**src/rtl/rom_scan_decoder.sv**
```systemverilog
// Boot-time ROM validator: walks every ROM word, skips empty markers and streams
// each remaining word with its byte address and decoder illegal flag, keeping scan statistics.
module rom_scan_decoder #(
    parameter int          ADDR_WIDTH    = 8,
    parameter int          READ_LATENCY  = 0,
    parameter logic [31:0] EMPTY_WORD    = 32'hFFFF_FFFF,
    parameter bit          STOP_ON_ERROR = 1'b0
) (
    input  logic                  clk,
    input  logic                  reset,
    input  logic                  start,
    output logic [ADDR_WIDTH-1:0] rom_address,
    input  logic [31:0]           rom_data,
    output logic [31:0]           dec_word,
    input  logic                  dec_error,
    output logic                  out_valid,
    input  logic                  out_ready,
    output logic [ADDR_WIDTH+1:0] out_byte_addr,
    output logic [31:0]           out_word,
    output logic                  out_illegal,
    output logic                  busy,
    output logic                  done,
    output logic                  halted_on_error,
    output logic [ADDR_WIDTH:0]   count_emitted,
    output logic [ADDR_WIDTH:0]   count_illegal,
    output logic [ADDR_WIDTH:0]   count_skipped
);

    localparam int WCW = (READ_LATENCY > 1) ? $clog2(READ_LATENCY) : 1;
    localparam logic [WCW-1:0]        WAIT_LAST  = WCW'((READ_LATENCY > 0) ? READ_LATENCY - 1 : 0);
    localparam logic [ADDR_WIDTH-1:0] LAST_INDEX = '1;

    typedef enum logic [2:0] {
        S_IDLE  = 3'd0,
        S_WAIT  = 3'd1,
        S_CHECK = 3'd2,
        S_EMIT  = 3'd3,
        S_DONE  = 3'd4
    } state_t;

    // With a combinational ROM there is nothing to wait for after an address change.
    localparam state_t SCAN_ENTRY = (READ_LATENCY == 0) ? S_CHECK : S_WAIT;

    state_t                r_state;
    state_t                w_state_next;
    logic [ADDR_WIDTH-1:0] r_index;
    logic [WCW-1:0]        r_wait_cnt;
    logic [31:0]           r_out_word;
    logic                  r_out_illegal;
    logic [ADDR_WIDTH+1:0] r_out_byte_addr;
    logic                  r_halted;
    logic [ADDR_WIDTH:0]   r_count_emitted;
    logic [ADDR_WIDTH:0]   r_count_illegal;
    logic [ADDR_WIDTH:0]   r_count_skipped;

    logic w_start;
    logic w_empty;
    logic w_last;
    logic w_handshake;
    logic w_halt;
    logic w_advance;

    assign w_start     = start && (r_state == S_IDLE || r_state == S_DONE);
    assign w_empty     = (rom_data == EMPTY_WORD);
    assign w_last      = (r_index == LAST_INDEX);
    assign w_handshake = (r_state == S_EMIT) && out_ready;
    assign w_halt      = w_handshake && r_out_illegal && STOP_ON_ERROR;
    assign w_advance   = ((r_state == S_CHECK) && w_empty) || (w_handshake && !w_halt);

    always_ff @(posedge clk) begin
        if (reset) begin
            r_state <= S_IDLE;
        end else begin
            r_state <= w_state_next;
        end
    end

    always_comb begin
        w_state_next = r_state;
        case (r_state)
            S_IDLE, S_DONE: begin
                if (start) w_state_next = SCAN_ENTRY;
            end
            S_WAIT: begin
                if (r_wait_cnt == WAIT_LAST) w_state_next = S_CHECK;
            end
            S_CHECK: begin
                if (!w_empty)   w_state_next = S_EMIT;
                else if (w_last) w_state_next = S_DONE;
                else             w_state_next = SCAN_ENTRY;
            end
            S_EMIT: begin
                if (w_halt)                      w_state_next = S_DONE;
                else if (w_handshake && w_last)  w_state_next = S_DONE;
                else if (w_handshake)            w_state_next = SCAN_ENTRY;
            end
            default: w_state_next = S_IDLE;
        endcase
    end

    always_comb begin
        out_valid = (r_state == S_EMIT);
        done      = (r_state == S_DONE);
        busy      = (r_state == S_WAIT) || (r_state == S_CHECK) || (r_state == S_EMIT);
    end

    always_ff @(posedge clk) begin
        if (reset) begin
            r_index         <= '0;
            r_wait_cnt      <= '0;
            r_out_word      <= '0;
            r_out_illegal   <= 1'b0;
            r_out_byte_addr <= '0;
            r_halted        <= 1'b0;
            r_count_emitted <= '0;
            r_count_illegal <= '0;
            r_count_skipped <= '0;
        end else begin
            if (w_start) begin
                r_index         <= '0;
                r_wait_cnt      <= '0;
                r_halted        <= 1'b0;
                r_count_emitted <= '0;
                r_count_illegal <= '0;
                r_count_skipped <= '0;
            end
            case (r_state)
                S_WAIT: r_wait_cnt <= r_wait_cnt + WCW'(1);
                S_CHECK: begin
                    if (w_empty) begin
                        r_count_skipped <= r_count_skipped + (ADDR_WIDTH+1)'(1);
                    end else begin
                        r_out_word      <= rom_data;
                        r_out_illegal   <= dec_error;
                        r_out_byte_addr <= {r_index, 2'b00};
                    end
                end
                S_EMIT: begin
                    if (w_handshake) begin
                        r_count_emitted <= r_count_emitted + (ADDR_WIDTH+1)'(1);
                        if (r_out_illegal) r_count_illegal <= r_count_illegal + (ADDR_WIDTH+1)'(1);
                    end
                    if (w_halt) r_halted <= 1'b1;
                end
                default: ;
            endcase
            if (w_advance && !w_last) begin
                r_index    <= r_index + ADDR_WIDTH'(1);
                r_wait_cnt <= '0;
            end
        end
    end

    assign rom_address     = r_index;
    assign dec_word        = rom_data;
    assign out_word        = r_out_word;
    assign out_illegal     = r_out_illegal;
    assign out_byte_addr   = r_out_byte_addr;
    assign halted_on_error = r_halted;
    assign count_emitted   = r_count_emitted;
    assign count_illegal   = r_count_illegal;
    assign count_skipped   = r_count_skipped;

endmodule

```
**config.mk**
```make
export PLATFORM = ihp-sg13g2
export DESIGN_NAME = rom_scan_decoder
export DESIGN_NICKNAME = d
export VERILOG_FILES = /design/src/rtl/rom_scan_decoder.sv
export SDC_FILE = /design/constraint.sdc
export NUM_CORES = 1
export LEC_CHECK = 0
export BUFFER_PORTS_ARGS = -buffer_cell sg13g2_buf_2
export CORE_AREA = 18 18 173 145
export CTS_CLUSTER_DIAMETER = 150
export CTS_CLUSTER_SIZE = 6
export DETAILED_ROUTE_END_ITERATION = 8
export DIE_AREA = 0 0 191 163
export PLACE_DENSITY_LB_ADDON = 0.3
export SETUP_SLACK_MARGIN = 0.4
export SLEW_MARGIN = 20
export SYNTH_ARGS = -nofsm -noshare
export SYNTH_HDL_FRONTEND = slang
export SYNTH_SLANG_ARGS = --single-unit
```
**constraint.sdc**
```tcl
create_clock -name clk -period 1.3 [get_ports clk]
set_clock_uncertainty 0.15 [all_clocks]
set_input_delay 0.065 -clock clk [delete_from_list [all_inputs] [get_ports clk]]
set_output_delay 0.065 -clock clk [all_outputs]
set_load 0.02 [all_outputs]
```
==> key figures, run 1 <==
Outcome
  • Status: finished with violations
  • Failing checks: negative hold slack, max-fanout violations

Cells and area
  • Most common cell after layout, fill and taps aside: buf_2
  • Utilization after layout: 69.23%
  • Antenna cell count: 0
  • Layout net count: 916
  • Area growth from synthesis to layout: 76.83%
  • Highest-count cells in the layout ignoring fill and taps: buf_2 (159), buf_1 (102), tiehi (80)
  • Proportion of layout cells with a drive suffix above 1: 40.36%

Synth
  • Share of synthesized area occupied by flip-flops and latches: 51.92%
  • Share of the synthesized area in compound gates (AO/OA/AOI/OAI): 9.398%
  • Simple logic cell fraction of the synthesized area: 27.19%
  • Synth Area per Inst: 15.47 um^2
  • Cell area after synthesis: 7548 um^2
  • Main combinational cell family by area after synthesis: simple AND/OR/NAND/NOR gates
  • Synth Flop Type: dfrbpq_1
  • Post-synthesis mux area share: 1.923%
  • Distinct cell type count after synthesis: 33
  • Cells after Synth: 488
  • Synth warnings: 1
  • Number of storage elements in the synthesis netlist: 80
  • Xor/xnor share of the synthesized area: 2.115%

Run
  • Count of maximum capacitance violations: 0

Placed design
  • Number of buffers added on ports: 147
  • Placed wire-length estimate after detailed placement: 15740 um
  • Placement Setup Slack: -0.1986 ns
  • Gp weighted congestion: 0.4850

STA
  • Pins over their fanout limit: 1
  • Max-slew headroom: 89.69%
  • Hold slack: -0.03477 ns
  • Hold violation total from the final report: 8
  • Final setup violating endpoints: 0
  • Fin worst setup slack: 0.0001947 ns
  • Final Slew Violations: 0
  • Unrepaired setup endpoints after global routing: yes
  • Setup TNS after final layout: 0 ns
  • Final critical-path share of the clock period: 99.99%
  • Actual slew at the worst max-slew pin: 0.2585 ns
  • Fmax: 0.7693 GHz
  • Time the worst path needs with I/O delays and setup: 1.300 ns

Drt
  • Initial DRC count: 211
  • Count of TritonRoute iterations in the first routing pass: 4
  • # DRC: 0
  • Remaining number of nets flagged by the antenna check after routing: 0
  • Routed vias/inst: 5.206
  • Overall routed net length: 21730 um
  • Final routed wire length divided by cell count: 24.36 um
  • Via count: 4644

Clock network
  • CTS H-tree lvls: 4
  • Total clock buffers created by CTS: 17
  • Clock Sinks: 80
  • Clock slew at reported path FFs: 0.03 ns
  • CTS hold repair buffers: 37
  • Worst-skew pair later-pin latency: 0.29 ns
  • CTS root buffer: buf_8
  • Buffer depth of the longest clock path: 2
  • TritonCTS clock tree: done

Worst setup path
  • Crit path capture: count_illegal[5]
  • Worst setup path category: flop to flop
  • Timing startpoint of the critical path: r_state[2]
  • Launching element type of the critical path: flop
  • Arr. time, crit path: 1.32 ns
  • Req. time, crit path: 1.32 ns
  • Reg-to-reg setup timing slack: 0.0002 ns
  • Launching point of the worst reg2reg path: r_state[2]
  • Critical Path Fanout Max: 6
  • Worst reg-to-reg path cell count: 7
  • Type of destination of the critical path: flop
  • Endpoint of the worst register-to-register path: count_illegal[5]

Floorplanning
  • Die X: 191 um
  • Core box area: 19280 um^2
  • Number of placement rows: 33
  • Effective utilization at floorplan: 39.15%
  • Vertical die dimension: 163 um
  • Count of boundary I/O pins: 151
  • Number of well taps: 0
  • Area of the die: 31130 um^2

Pwr
  • Power per unit of standard cell area: 535.3 nW/um^2
  • Worst VDD drop: 0.009918 V
  • Leakage component of the power: 504.3 nW
  • Design Power: 7.144 mW

GRT
  • Global-route wire length before repair: 32090 um
  • Global route total overflow: 0
  • Initial antenna violation count: 0
  • Pin count of the biggest net entering global routing: 17
  • Overall Global Routing Usage: 9.041%
  • Via count of the first global-routing pass: 4614

Min path
  • Depth of the worst hold-timing path: 3
  • Worst hold-check path type: input port to flop
[where the power goes]
part / internal, mW / switching, mW
sequential: 3.44 / 0.0362
clock: 1.97 / 0.830
combinational: 0.432 / 0.437
total: 5.84 / 1.30
[what timing repair did]
action,in CTS,in global routing
hold endpoints to repair,48,7
pin swaps,27,15
gates resized for setup,91,96
setup buffers,30,13
setup endpoints to repair,95,111
[cell usage after synthesis (6+ instances only)]
library cell / number / area, um^2
a21oi_1: 54 / 489.9
and2_1: 14 / 127.0
buf_1: 59 / 428.2
dfrbpq_1: 80 / 3919
inv_1: 16 / 87.09
mux2_1: 8 / 145.2
nand2_1: 102 / 740.3
nand2b_1: 6 / 54.43
nand3_1: 14 / 127.0
nand4_1: 26 / 283.0
nor2_1: 28 / 203.2
nor3_1: 13 / 117.9
o21ai_1: 16 / 145.2
xnor2_1: 6 / 87.09
[worst min path at each step]
stage               from               end
6_report           reset  count_illegal[5]
5_1_grt            reset  count_illegal[5]
4_1_cts            reset  count_illegal[5]
3_5_place_dp   dec_error       out_illegal
3_3_place_gp   dec_error       out_illegal
2_1_floorplan  dec_error       out_illegal
[cells by family (layout without fill, tap and decap cells)]
family                 count (synthesis)  count (layout)
flip-flops                            80              80
other                                  2              83
AO/OA/AOI/OAI                         76              76
AND/OR/NAND/NOR                      234             234
XOR/XNOR                              11              11
buffers and inverters                 77             400
multiplexers                           8               8
[metrics by stage]
stage	area [um^2]	instances
2_1_floorplan	8473	569
3_3_place_gp	10290	779
3_5_place_dp	10300	780
4_1_cts	12580	879
5_1_grt	13350	892
6_report	13350	892
[worst max-delay path, stage by stage, from the launching register on]
cell and delay (ns):
dfrbpq_2 0.20, nand3b_1 0.14, buf_2 0.11, nor4_2 0.10, buf_2 0.14, nand4_1 0.14, or2_1 0.14, a21oi_2 0.06
[cell type report]
type	instances	area, um^2
Fill cell	882	5933
Multi-Input combinational cell	329	3462
Clock buffer	32	858.2
Tie cell	83	602.4
Timing Repair Buffer	352	4373
Sequential cell	80	3963
Inverter	16	88.91
[flip-flops by register name (all words and copies together), names as in the netlist]
signal and count:
count_emitted 9, out_word 32, r_state 3, r_wait_cnt 1, out_byte_addr 8, count_illegal 9
count_skipped 9, out_illegal 1, rom_address 8
[routing by layer]
layer	up-vias	track usage, %	routed length, um	share of wire [%]
Metal4	11	0	549	2.5
Metal5	-	0	61	0.28
Metal3	104	12.50	8062	37
Metal2	2126	25.21	13050	60
Metal1	2403	-	-	-
(Power assumes the default switching activity.)
==> run 2, diff against run 1 <==
--- a/config.mk
+++ b/config.mk
@@ -6,11 +6,14 @@
 export NUM_CORES = 1
 export LEC_CHECK = 0
 export BUFFER_PORTS_ARGS = -buffer_cell sg13g2_buf_2
-export CORE_AREA = 18 18 173 145
+export CELL_PAD_IN_SITES_DETAIL_PLACEMENT = 2
+export CELL_PAD_IN_SITES_GLOBAL_PLACEMENT = 2
+export CORE_AREA = 18 18 189 158
+export CTS_BUF_LIST = sg13g2_buf_8
 export CTS_CLUSTER_DIAMETER = 150
 export CTS_CLUSTER_SIZE = 6
 export DETAILED_ROUTE_END_ITERATION = 8
-export DIE_AREA = 0 0 191 163
+export DIE_AREA = 0 0 207 176
 export PLACE_DENSITY_LB_ADDON = 0.3
 export SETUP_SLACK_MARGIN = 0.4
 export SLEW_MARGIN = 20
==> constraint.sdc (replaced) <==
create_clock -name clk -period 1.2 [get_ports clk]
set_clock_uncertainty 0.15 [all_clocks]
set_input_delay 0.06 -clock clk [delete_from_list [all_inputs] [get_ports clk]]
set_output_delay 0.06 -clock clk [all_outputs]
set_load 0.02 [all_outputs]
==> run 2 against run 1 <==
  * The flow now stops in global routing
  * Synthesized area unchanged
  * Synthesized cell count stayed put
==> key figures, run 2 <==
Synth
  • Number of storage elements in the synthesis netlist: 80 (unchanged)
  • Largest cells by area after synthesis: dfrbpq_1 (52%), nand2_1 (9.8%), a21oi_1 (6.5%)
  • Synth Area per Inst: 15.47 um^2 (unchanged)
  • Top cell type by total area after synthesis: dfrbpq_1
  • Synth warnings: 1 (unchanged)
  • Synth top area share: 51.92% (unchanged)
  • Most frequent cell after synthesis: nand2_1
  • Cell area after synthesis: 7548 um^2 (unchanged)
  • Synth Flop Type: dfrbpq_1
  • Share of synthesized area occupied by flip-flops and latches: 51.92% (unchanged)
  • Cells after Synth: 488 (unchanged)
  • Commonest cells post-synth: nand2_1 (102), dfrbpq_1 (80), buf_1 (59)
  • Distinct cell type count after synthesis: 33 (unchanged)

Outcome
  • Fail Step: global routing
  • Tool error: [ERROR DPL-0033] detailed placement checks failed during check placement.
  • Status: aborted with a tool error

Clock network
  • Buffer depth of the longest clock path: 2 (unchanged)
  • Clock Sinks: 80 (unchanged)
  • CTS H-tree lvls: 4 (unchanged)
  • Total clock buffers created by CTS: 17 (unchanged)
  • CTS root buffer: buf_8

STA
  • Worst_ep grt: count_illegal[6]$_SDFF_PP0_/D
  • Worst endpoint type: register data pin

Floorplanning
  • Count of boundary I/O pins: 151 (unchanged)
  • Die X: 207 um (+8.4%)
  • Vertical die dimension: 176 um (+8.0%)
  • Effective utilization at floorplan: 32.55% (-6.6 points)
  • Number of placement rows: 36 (+9.1%)

Placed design
  • Gp weighted congestion: 0.4959 (+2.2%)
  • Placed wire-length estimate after detailed placement: 19150 um (+22%)
  • Number of buffers added on ports: 147 (unchanged)
  • Placement Setup Slack: -0.3418 ns (-0.1432 ns)
  • Placed inst area: 10490 um^2 (+1.8%)

GRT
  • Pin count of the biggest net entering global routing: 17
  • Initial antenna violation count: 0
[run 2: cell counts after synthesis]
Identical to the previous run, type by type.
[run 2: repair_timing]
item | CTS
setup endpoints to repair | 108
gates cloned | 0
gates resized for setup | 198
pin swaps | 62
hold buffers | 35
setup buffers | 41
hold endpoints to repair | 37
[run 2: cell families after synthesis]
| group | synth area share (%) |
|---|---|
| buffers and inverters | 7.260 |
| AO/OA/AOI/OAI | 9.398 |
| multiplexers | 1.923 |
| AND/OR/NAND/NOR | 27.19 |
| other | 0.1923 |
| flip-flops | 51.92 |
| XOR/XNOR | 2.115 |
[run 2: per-stage QoR]
stage / TNS [ns] / instances
CTS: -6.951 / 899
detailed placement: -18.95 / 794
global placement: -16.19 / 794
floorplan: -3.392 / 569
==> run 3, diff against run 2 <==
==> config.mk (replaced) <==
export PLATFORM = ihp-sg13g2
export DESIGN_NAME = rom_scan_decoder
export DESIGN_NICKNAME = d
export VERILOG_FILES = /design/src/rtl/rom_scan_decoder.sv
export SDC_FILE = /design/constraint.sdc
export NUM_CORES = 1
export LEC_CHECK = 0
export BUFFER_PORTS_ARGS = -buffer_cell sg13g2_buf_2
export CORE_AREA = 18 18 193 196
export DETAILED_ROUTE_END_ITERATION = 8
export DIE_AREA = 0 0 211 214
export PLACE_DENSITY_LB_ADDON = 0.15
export SLEW_MARGIN = 20
export SYNTH_ARGS = -nofsm -noshare
export SYNTH_HDL_FRONTEND = slang
export SYNTH_SLANG_ARGS = --single-unit
==> run 3 against run 2 <==
  * The flow now finishes, with violations (max-fanout violations, negative setup slack)
==> key figures, run 3 (synthesis results as in run 1) <==
STA
  • Max-slew headroom: 90.54%
  • Final setup violating endpoints: 65
  • Actual slew at the worst max-slew pin: 0.2373 ns
  • Pins over their fanout limit: 1
  • Final critical-path share of the clock period: 109.8%
  • Final Slew Violations: 0
  • Unrepaired setup endpoints after global routing: yes
  • Hold violation total from the final report: 0
  • Time the worst path needs with I/O delays and setup: 1.317 ns
  • Fmax: 0.7592 GHz
  • Fin worst setup slack: -0.1171 ns

Worst setup path
  • Launching element type of the critical path: flop
  • Crit path cell chain: buf_2 -> or3_2 -> or4_1 -> buf_2 -> a21oi_2 -> mux2_1
  • Worst Path Buf+Inv: 2
  • Req. time, crit path: 1.24 ns
  • Crit path top cell by count: buf_2
  • Cell at the slowest stage of the critical path: or4_1
  • Reg-to-reg setup timing slack: -0.12 ns
  • Arr. time, crit path: 1.36 ns
  • Cell class contributing the biggest share of worst-path delay: simple AND/OR/NAND/NOR gates
  • Largest stage delay on the critical path: 0.24 ns
  • Worst setup path category: flop to flop
  • Type of destination of the critical path: flop
  • Critical Path Fanout Max: 3

Cells and area
  • Area growth from synthesis to layout: 64.64%
  • Layout net count: 904
  • Utilization after layout: 40.90%
  • FILL cells: 1948
  • Final instance count without filler cells: 879
  • Antenna cell count: 0
  • Highest-count cells in the layout ignoring fill and taps: buf_2 (175), buf_1 (112), tiehi (80)
  • Max reg flops: 32
  • Proportion of layout cells with a drive suffix above 1: 35.72%
  • Most common cell after layout, fill and taps aside: buf_2

GRT
  • Global route total overflow: 0
  • Via count of the first global-routing pass: 4597
  • Pin count of the biggest net entering global routing: 17
  • Overall Global Routing Usage: 6.283%
  • Global-route wire length before repair: 32000 um
  • Initial antenna violation count: 0

Floorplanning
  • Area of the die: 45150 um^2
  • Number of well taps: 0
  • Vertical die dimension: 214 um (+22%)
  • Count of boundary I/O pins: 151 (unchanged)
  • Core box area: 30380 um^2
  • Number of placement rows: 46 (+28%)
  • Die X: 211 um (+1.9%)
  • Effective utilization at floorplan: 24.84% (-7.7 points)

Clock network
  • Buffer depth of the longest clock path: 2 (unchanged)
  • TritonCTS clock tree: done
  • Total clock buffers created by CTS: 17 (unchanged)
  • CTS H-tree lvls: 4 (unchanged)
  • Clock slew at reported path FFs: 0.03 ns
  • Worst-skew pair later-pin latency: 0.31 ns
  • Clock Sinks: 80 (unchanged)
  • CTS root buffer: buf_8

Placed design
  • Gp weighted congestion: 0.5079 (+2.4%)
  • Placed wire-length estimate after detailed placement: 16400 um (-14%)
  • Cell count after placement: 791 (-0.38%)
  • Number of buffers added on ports: 147 (unchanged)

Pwr
  • Design Power: 7.660 mW
  • Leakage component of the power: 1196 nW
  • Power per unit of standard cell area: 616.4 nW/um^2
  • Worst VDD drop: 0.01205 V

Drt
  • # DRC: 0
  • Via count: 4345
  • Routed vias/inst: 4.943
  • Count of TritonRoute iterations in the first routing pass: 4
  • Final routed wire length divided by cell count: 23.60 um
  • Overall routed net length: 20740 um
  • Initial DRC count: 111
  • Remaining number of nets flagged by the antenna check after routing: 0

Outcome
  • Failing checks: max-fanout violations, negative setup slack
  • Status: finished with violations

Run
  • Count of maximum capacitance violations: 0

Min path
  • Worst hold-check path type: input port to flop
-- run 3: routing by layer --
layer / routed length [um] / track usage, % / share of wire (%)
Metal2: 11760 / 16.09 / 57
Metal4: 81 / 0.009957 / 0.39
Metal3: 8902 / 9.788 / 43
Metal5: 0 / 0 / 0
-- run 3: repair_timing --
action | 4_1_cts | 5_1_grt
endpoints found under the setup margin | 66 | 83
hold buffers | 36 | 0
endpoints found under the hold margin | 49 | 0
pin swaps | 22 | 19
setup buffers | 18 | 4
resized for setup | 40 | 43
-- run 3: path summary, 6_finish.rpt --
| check | cells past startpoint | to | start |
|---|---|---|---|
| max | 6 | rom_address[5] | r_state[2] |
| min | 6 | r_state[1] | out_ready |
| max reg2reg | 6 | rom_address[5] | r_state[2] |
| min reg2reg | 2 | out_word[0] | out_word[0] |
-- run 3: tightest hold or removal path: stages --
cell     delay, ns
buf_2         0.06
inv_1         0.08
nand2_1       0.06
a21oi_1       0.07
nor3_1        0.10
nor3_1        0.05
-- run 3: power by group --
| part | switching [mW] | total [mW] | internal (mW) |
|---|---|---|---|
| Clock | 0.925 | 3.05 | 2.13 |
| Combinational | 0.441 | 0.849 | 0.408 |
| Sequential | 0.0354 | 3.76 | 3.72 |
-- run 3: layout make-up --
| cell class | count | area [um^2] | area share [%] |
|---|---|---|---|
| flip-flops and latches | 80 | 3930 | 31.63 |
| clock buffers | 31 | 851.0 | 6.848 |
| repair buffers | 340 | 3534 | 28.44 |
| multi-input cells | 329 | 3418 | 27.51 |
| inverters | 16 | 90.72 | 0.7300 |
| tie cells | 83 | 602.4 | 4.847 |
-- run 3: stage by stage --
step	TNS (ns)	instance area, um^2	hold slack [ns]	setup WS, ns
detailed placement	-19.43	10400	0.1026	-0.3405
finish	-3.485	12430	0.06574	-0.1171
global placement	-17.53	10400	0.1000	-0.3125
CTS	-3.299	12200	0.05327	-0.1117
global route	-11.16	12430	0.07560	-0.2004
floorplan	-2.521	8354	0.01576	-0.2446
==> run 4, diff against run 3 <==
--- a/config.mk
+++ b/config.mk
@@ -10,6 +10,7 @@
 export DETAILED_ROUTE_END_ITERATION = 8
 export DIE_AREA = 0 0 211 214
 export PLACE_DENSITY_LB_ADDON = 0.15
+export SKIP_CTS_REPAIR_TIMING = 1
 export SLEW_MARGIN = 20
 export SYNTH_ARGS = -nofsm -noshare
 export SYNTH_HDL_FRONTEND = slang
==> run 4 against run 3 <==
  * Critical endpoint is now count_illegal[5]
  * Critical path depth is 1 higher
  * Routed wire length hardly changed
  * Global-route usage is 0.33 points lower
  * The run still ends with max-fanout violations, negative setup slack unresolved
  * Hold slack better by 0.0017 ns
==> key figures, run 4 (synthesis results as in run 1) <==
Outcome
  • Status: finished with violations
  • Failing checks: max-fanout violations, negative setup slack

Cells and area
  • Proportion of layout cells with a drive suffix above 1: 36.20% (+0.47 points)
  • Utilization after layout: 41.08% (+0.18 points)
  • Layout net count: 898 (-0.66%)
  • Highest-count cells in the layout ignoring fill and taps: buf_2 (173), buf_1 (107), tiehi (80)
  • Area growth from synthesis to layout: 65.36%
  • Max reg flops: 32 (unchanged)
  • Most common cell after layout, fill and taps aside: buf_2
  • Antenna cell count: 0 (unchanged)
  • Final instance count without filler cells: 873 (-0.68%)

Floorplanning
  • Area of the die: 45150 um^2 (unchanged)
  • Effective utilization at floorplan: 24.84% (unchanged)
  • Die X: 211 um (unchanged)
  • Count of boundary I/O pins: 151 (unchanged)
  • Number of well taps: 0 (unchanged)
  • Vertical die dimension: 214 um (unchanged)
  • Core box area: 30380 um^2 (unchanged)
  • Number of placement rows: 46 (unchanged)

STA
  • Fmax: 0.7432 GHz (-2.1%)
  • Unrepaired setup endpoints after global routing: yes
  • Time the worst path needs with I/O delays and setup: 1.345 ns (+0.02837 ns)
  • Final setup violating endpoints: 64 (-1.5%)
  • Setup TNS after final layout: -4.391 ns (-0.9058 ns)
  • Actual slew at the worst max-slew pin: 0.2141 ns (-0.02322 ns)
  • Fin worst setup slack: -0.1455 ns (-0.02837 ns)
  • Max-slew headroom: 91.46% (+0.93 points)
  • Final Slew Violations: 0 (unchanged)
  • Pins over their fanout limit: 1 (unchanged)
  • Hold violation total from the final report: 0 (unchanged)
  • Final critical-path share of the clock period: 112.1% (+2.4 points)

Clock network
  • CTS H-tree lvls: 4 (unchanged)
  • Clock slew at reported path FFs: 0.03 ns (about the same)
  • Buffer depth of the longest clock path: 2 (unchanged)
  • TritonCTS clock tree: done
  • Clock Sinks: 80 (unchanged)
  • Total clock buffers created by CTS: 17 (unchanged)
  • CTS root buffer: buf_8
  • Worst-skew pair later-pin latency: 0.31 ns (about the same)

Pwr
  • Power per unit of standard cell area: 616.4 nW/um^2 (about the same)
  • Total internal power: 6.282 mW (+0.38%)
  • Relative contribution of sequential cells to total power: 48.8% (-0.3 points)
  • Switching pwr: 1.411 mW (+0.67%)
  • Worst VDD drop: 0.009525 V (-21%)
  • Leakage component of the power: 1192 nW (-0.41%)
  • Clock Power Share: 39.7% (-0.2 points)
  • Fraction of power spent switching nets: 18.34% (+0.043 points)
  • Combinational cell fraction of total power: 11.5% (+0.4 points)

Drt
  • Count of TritonRoute iterations in the first routing pass: 4 (unchanged)
  • Final routed wire length divided by cell count: 23.76 um (+0.68%)
  • Routed vias/inst: 4.959 (+0.32%)
  • Remaining number of nets flagged by the antenna check after routing: 0 (unchanged)
  • Via count: 4329 (-0.37%)
  • # DRC: 0 (unchanged)
  • Overall routed net length: 20740 um (about the same)
  • Initial DRC count: 111 (unchanged)

Worst setup path
  • Worst reg-to-reg path cell count: 7 (+1)
  • Arr. time, crit path: 1.38 ns (+0.02 ns)
  • Launching element type of the critical path: flop
  • Worst setup path category: flop to flop
  • Req. time, crit path: 1.24 ns (about the same)
  • Reg-to-reg setup timing slack: -0.15 ns (-0.03 ns)
  • Type of destination of the critical path: flop
  • Critical Path Fanout Max: 6 (+3)
  • Endpoint of the worst register-to-register path: count_illegal[5]
  • Launching point of the worst reg2reg path: r_state[2]
  • Crit path capture: count_illegal[5]
  • Timing startpoint of the critical path: r_state[2]

GRT
  • Overall Global Routing Usage: 5.948% (-0.33 points)
  • Via count of the first global-routing pass: 4308 (-6.3%)
  • Global-route wire length before repair: 30020 um (-6.2%)
  • Global route total overflow: 0 (unchanged)
  • Pin count of the biggest net entering global routing: 17 (unchanged)
  • Initial antenna violation count: 0 (unchanged)

Placed design
  • Cell count after placement: 791 (unchanged)
  • Placed wire-length estimate after detailed placement: 16400 um (unchanged)
  • Gp weighted congestion: 0.5079 (unchanged)
  • Placement Setup Slack: -0.3405 ns (unchanged)
  • Number of buffers added on ports: 147 (unchanged)

Min path
  • Start point of the worst hold path: out_ready
  • Worst hold-check path type: input port to flop

Run
  • Count of maximum capacitance violations: 0 (unchanged)
[run 4: changes by cell type in the layout (fill, tap and decap cells not counted), moves of 3 or more]
cell,before,now
buf_1,112,107
buf_4,14,9
buf_8,16,21
nand2_1,56,53
nand2_2,46,49
[run 4: through the flow]
| stage | power (mW) | area, um^2 | hold slack [ns] |
|---|---|---|---|
| final | 7.693 | 12480 | 0.06743 |
| after global routing | 7.970 | 12480 | 0.08132 |
| after CTS | 7.586 | 11250 | -0.2257 |
| after detailed placement | 4.489 | 10400 | 0.1026 |
| after global placement | 4.483 | 10400 | 0.1000 |
| after floorplan | 4.153 | 8354 | 0.01576 |
[run 4: final cells by class]
cell class | count | area, um^2
fillers | 1958 | 17900
flip-flops and latches | 80 | 3926
repair buffers | 334 | 3571
multi-input cells | 329 | 3442
clock buffers | 31 | 851.0
tie cells | 83 | 602.4
inverters | 16 | 88.91
[run 4: worst min path at each step]
| stage | depth (start not counted) | end |
|---|---|---|
| after floorplan | 2 | out_word[27] |
| after global placement | 3 | out_illegal |
| after detailed placement | 3 | out_illegal |
| after CTS | 3 | out_illegal |
| after global routing | 6 | count_emitted[2] |
| final | 6 | r_state[1] |
[run 4: layer usage]
layer | track usage (%) | vias to the layer above | routed length [um] | part of all wire (%)
Metal1 | - | 2368 | - | -
Metal2 | 14.94 | 1925 | 11720 | 57
Metal3 | 9.493 | 36 | 8792 | 42
Metal4 | 0.009957 | 0 | 225 | 1.1
Metal5 | 0 | - | 0 | 0
[run 4: worst max-delay path, cell delays in order (launching register included)]
cell and delay, ns:
dfrbpq_2 0.19, nand3b_1 0.18, buf_1 0.12, nor4_2 0.08, buf_2 0.13, nand4_1 0.16
or2_1 0.16, a21oi_2 0.05
[run 4: power by group through the flow]
stage	Clock (mW)	Sequential, mW	Combinational, mW
after CTS	3.13	3.76	0.700
after global placement	0	3.79	0.695
after global routing	3.25	3.76	0.957
after floorplan	0	3.83	0.323
after detailed placement	0	3.79	0.699
final	3.05	3.76	0.882
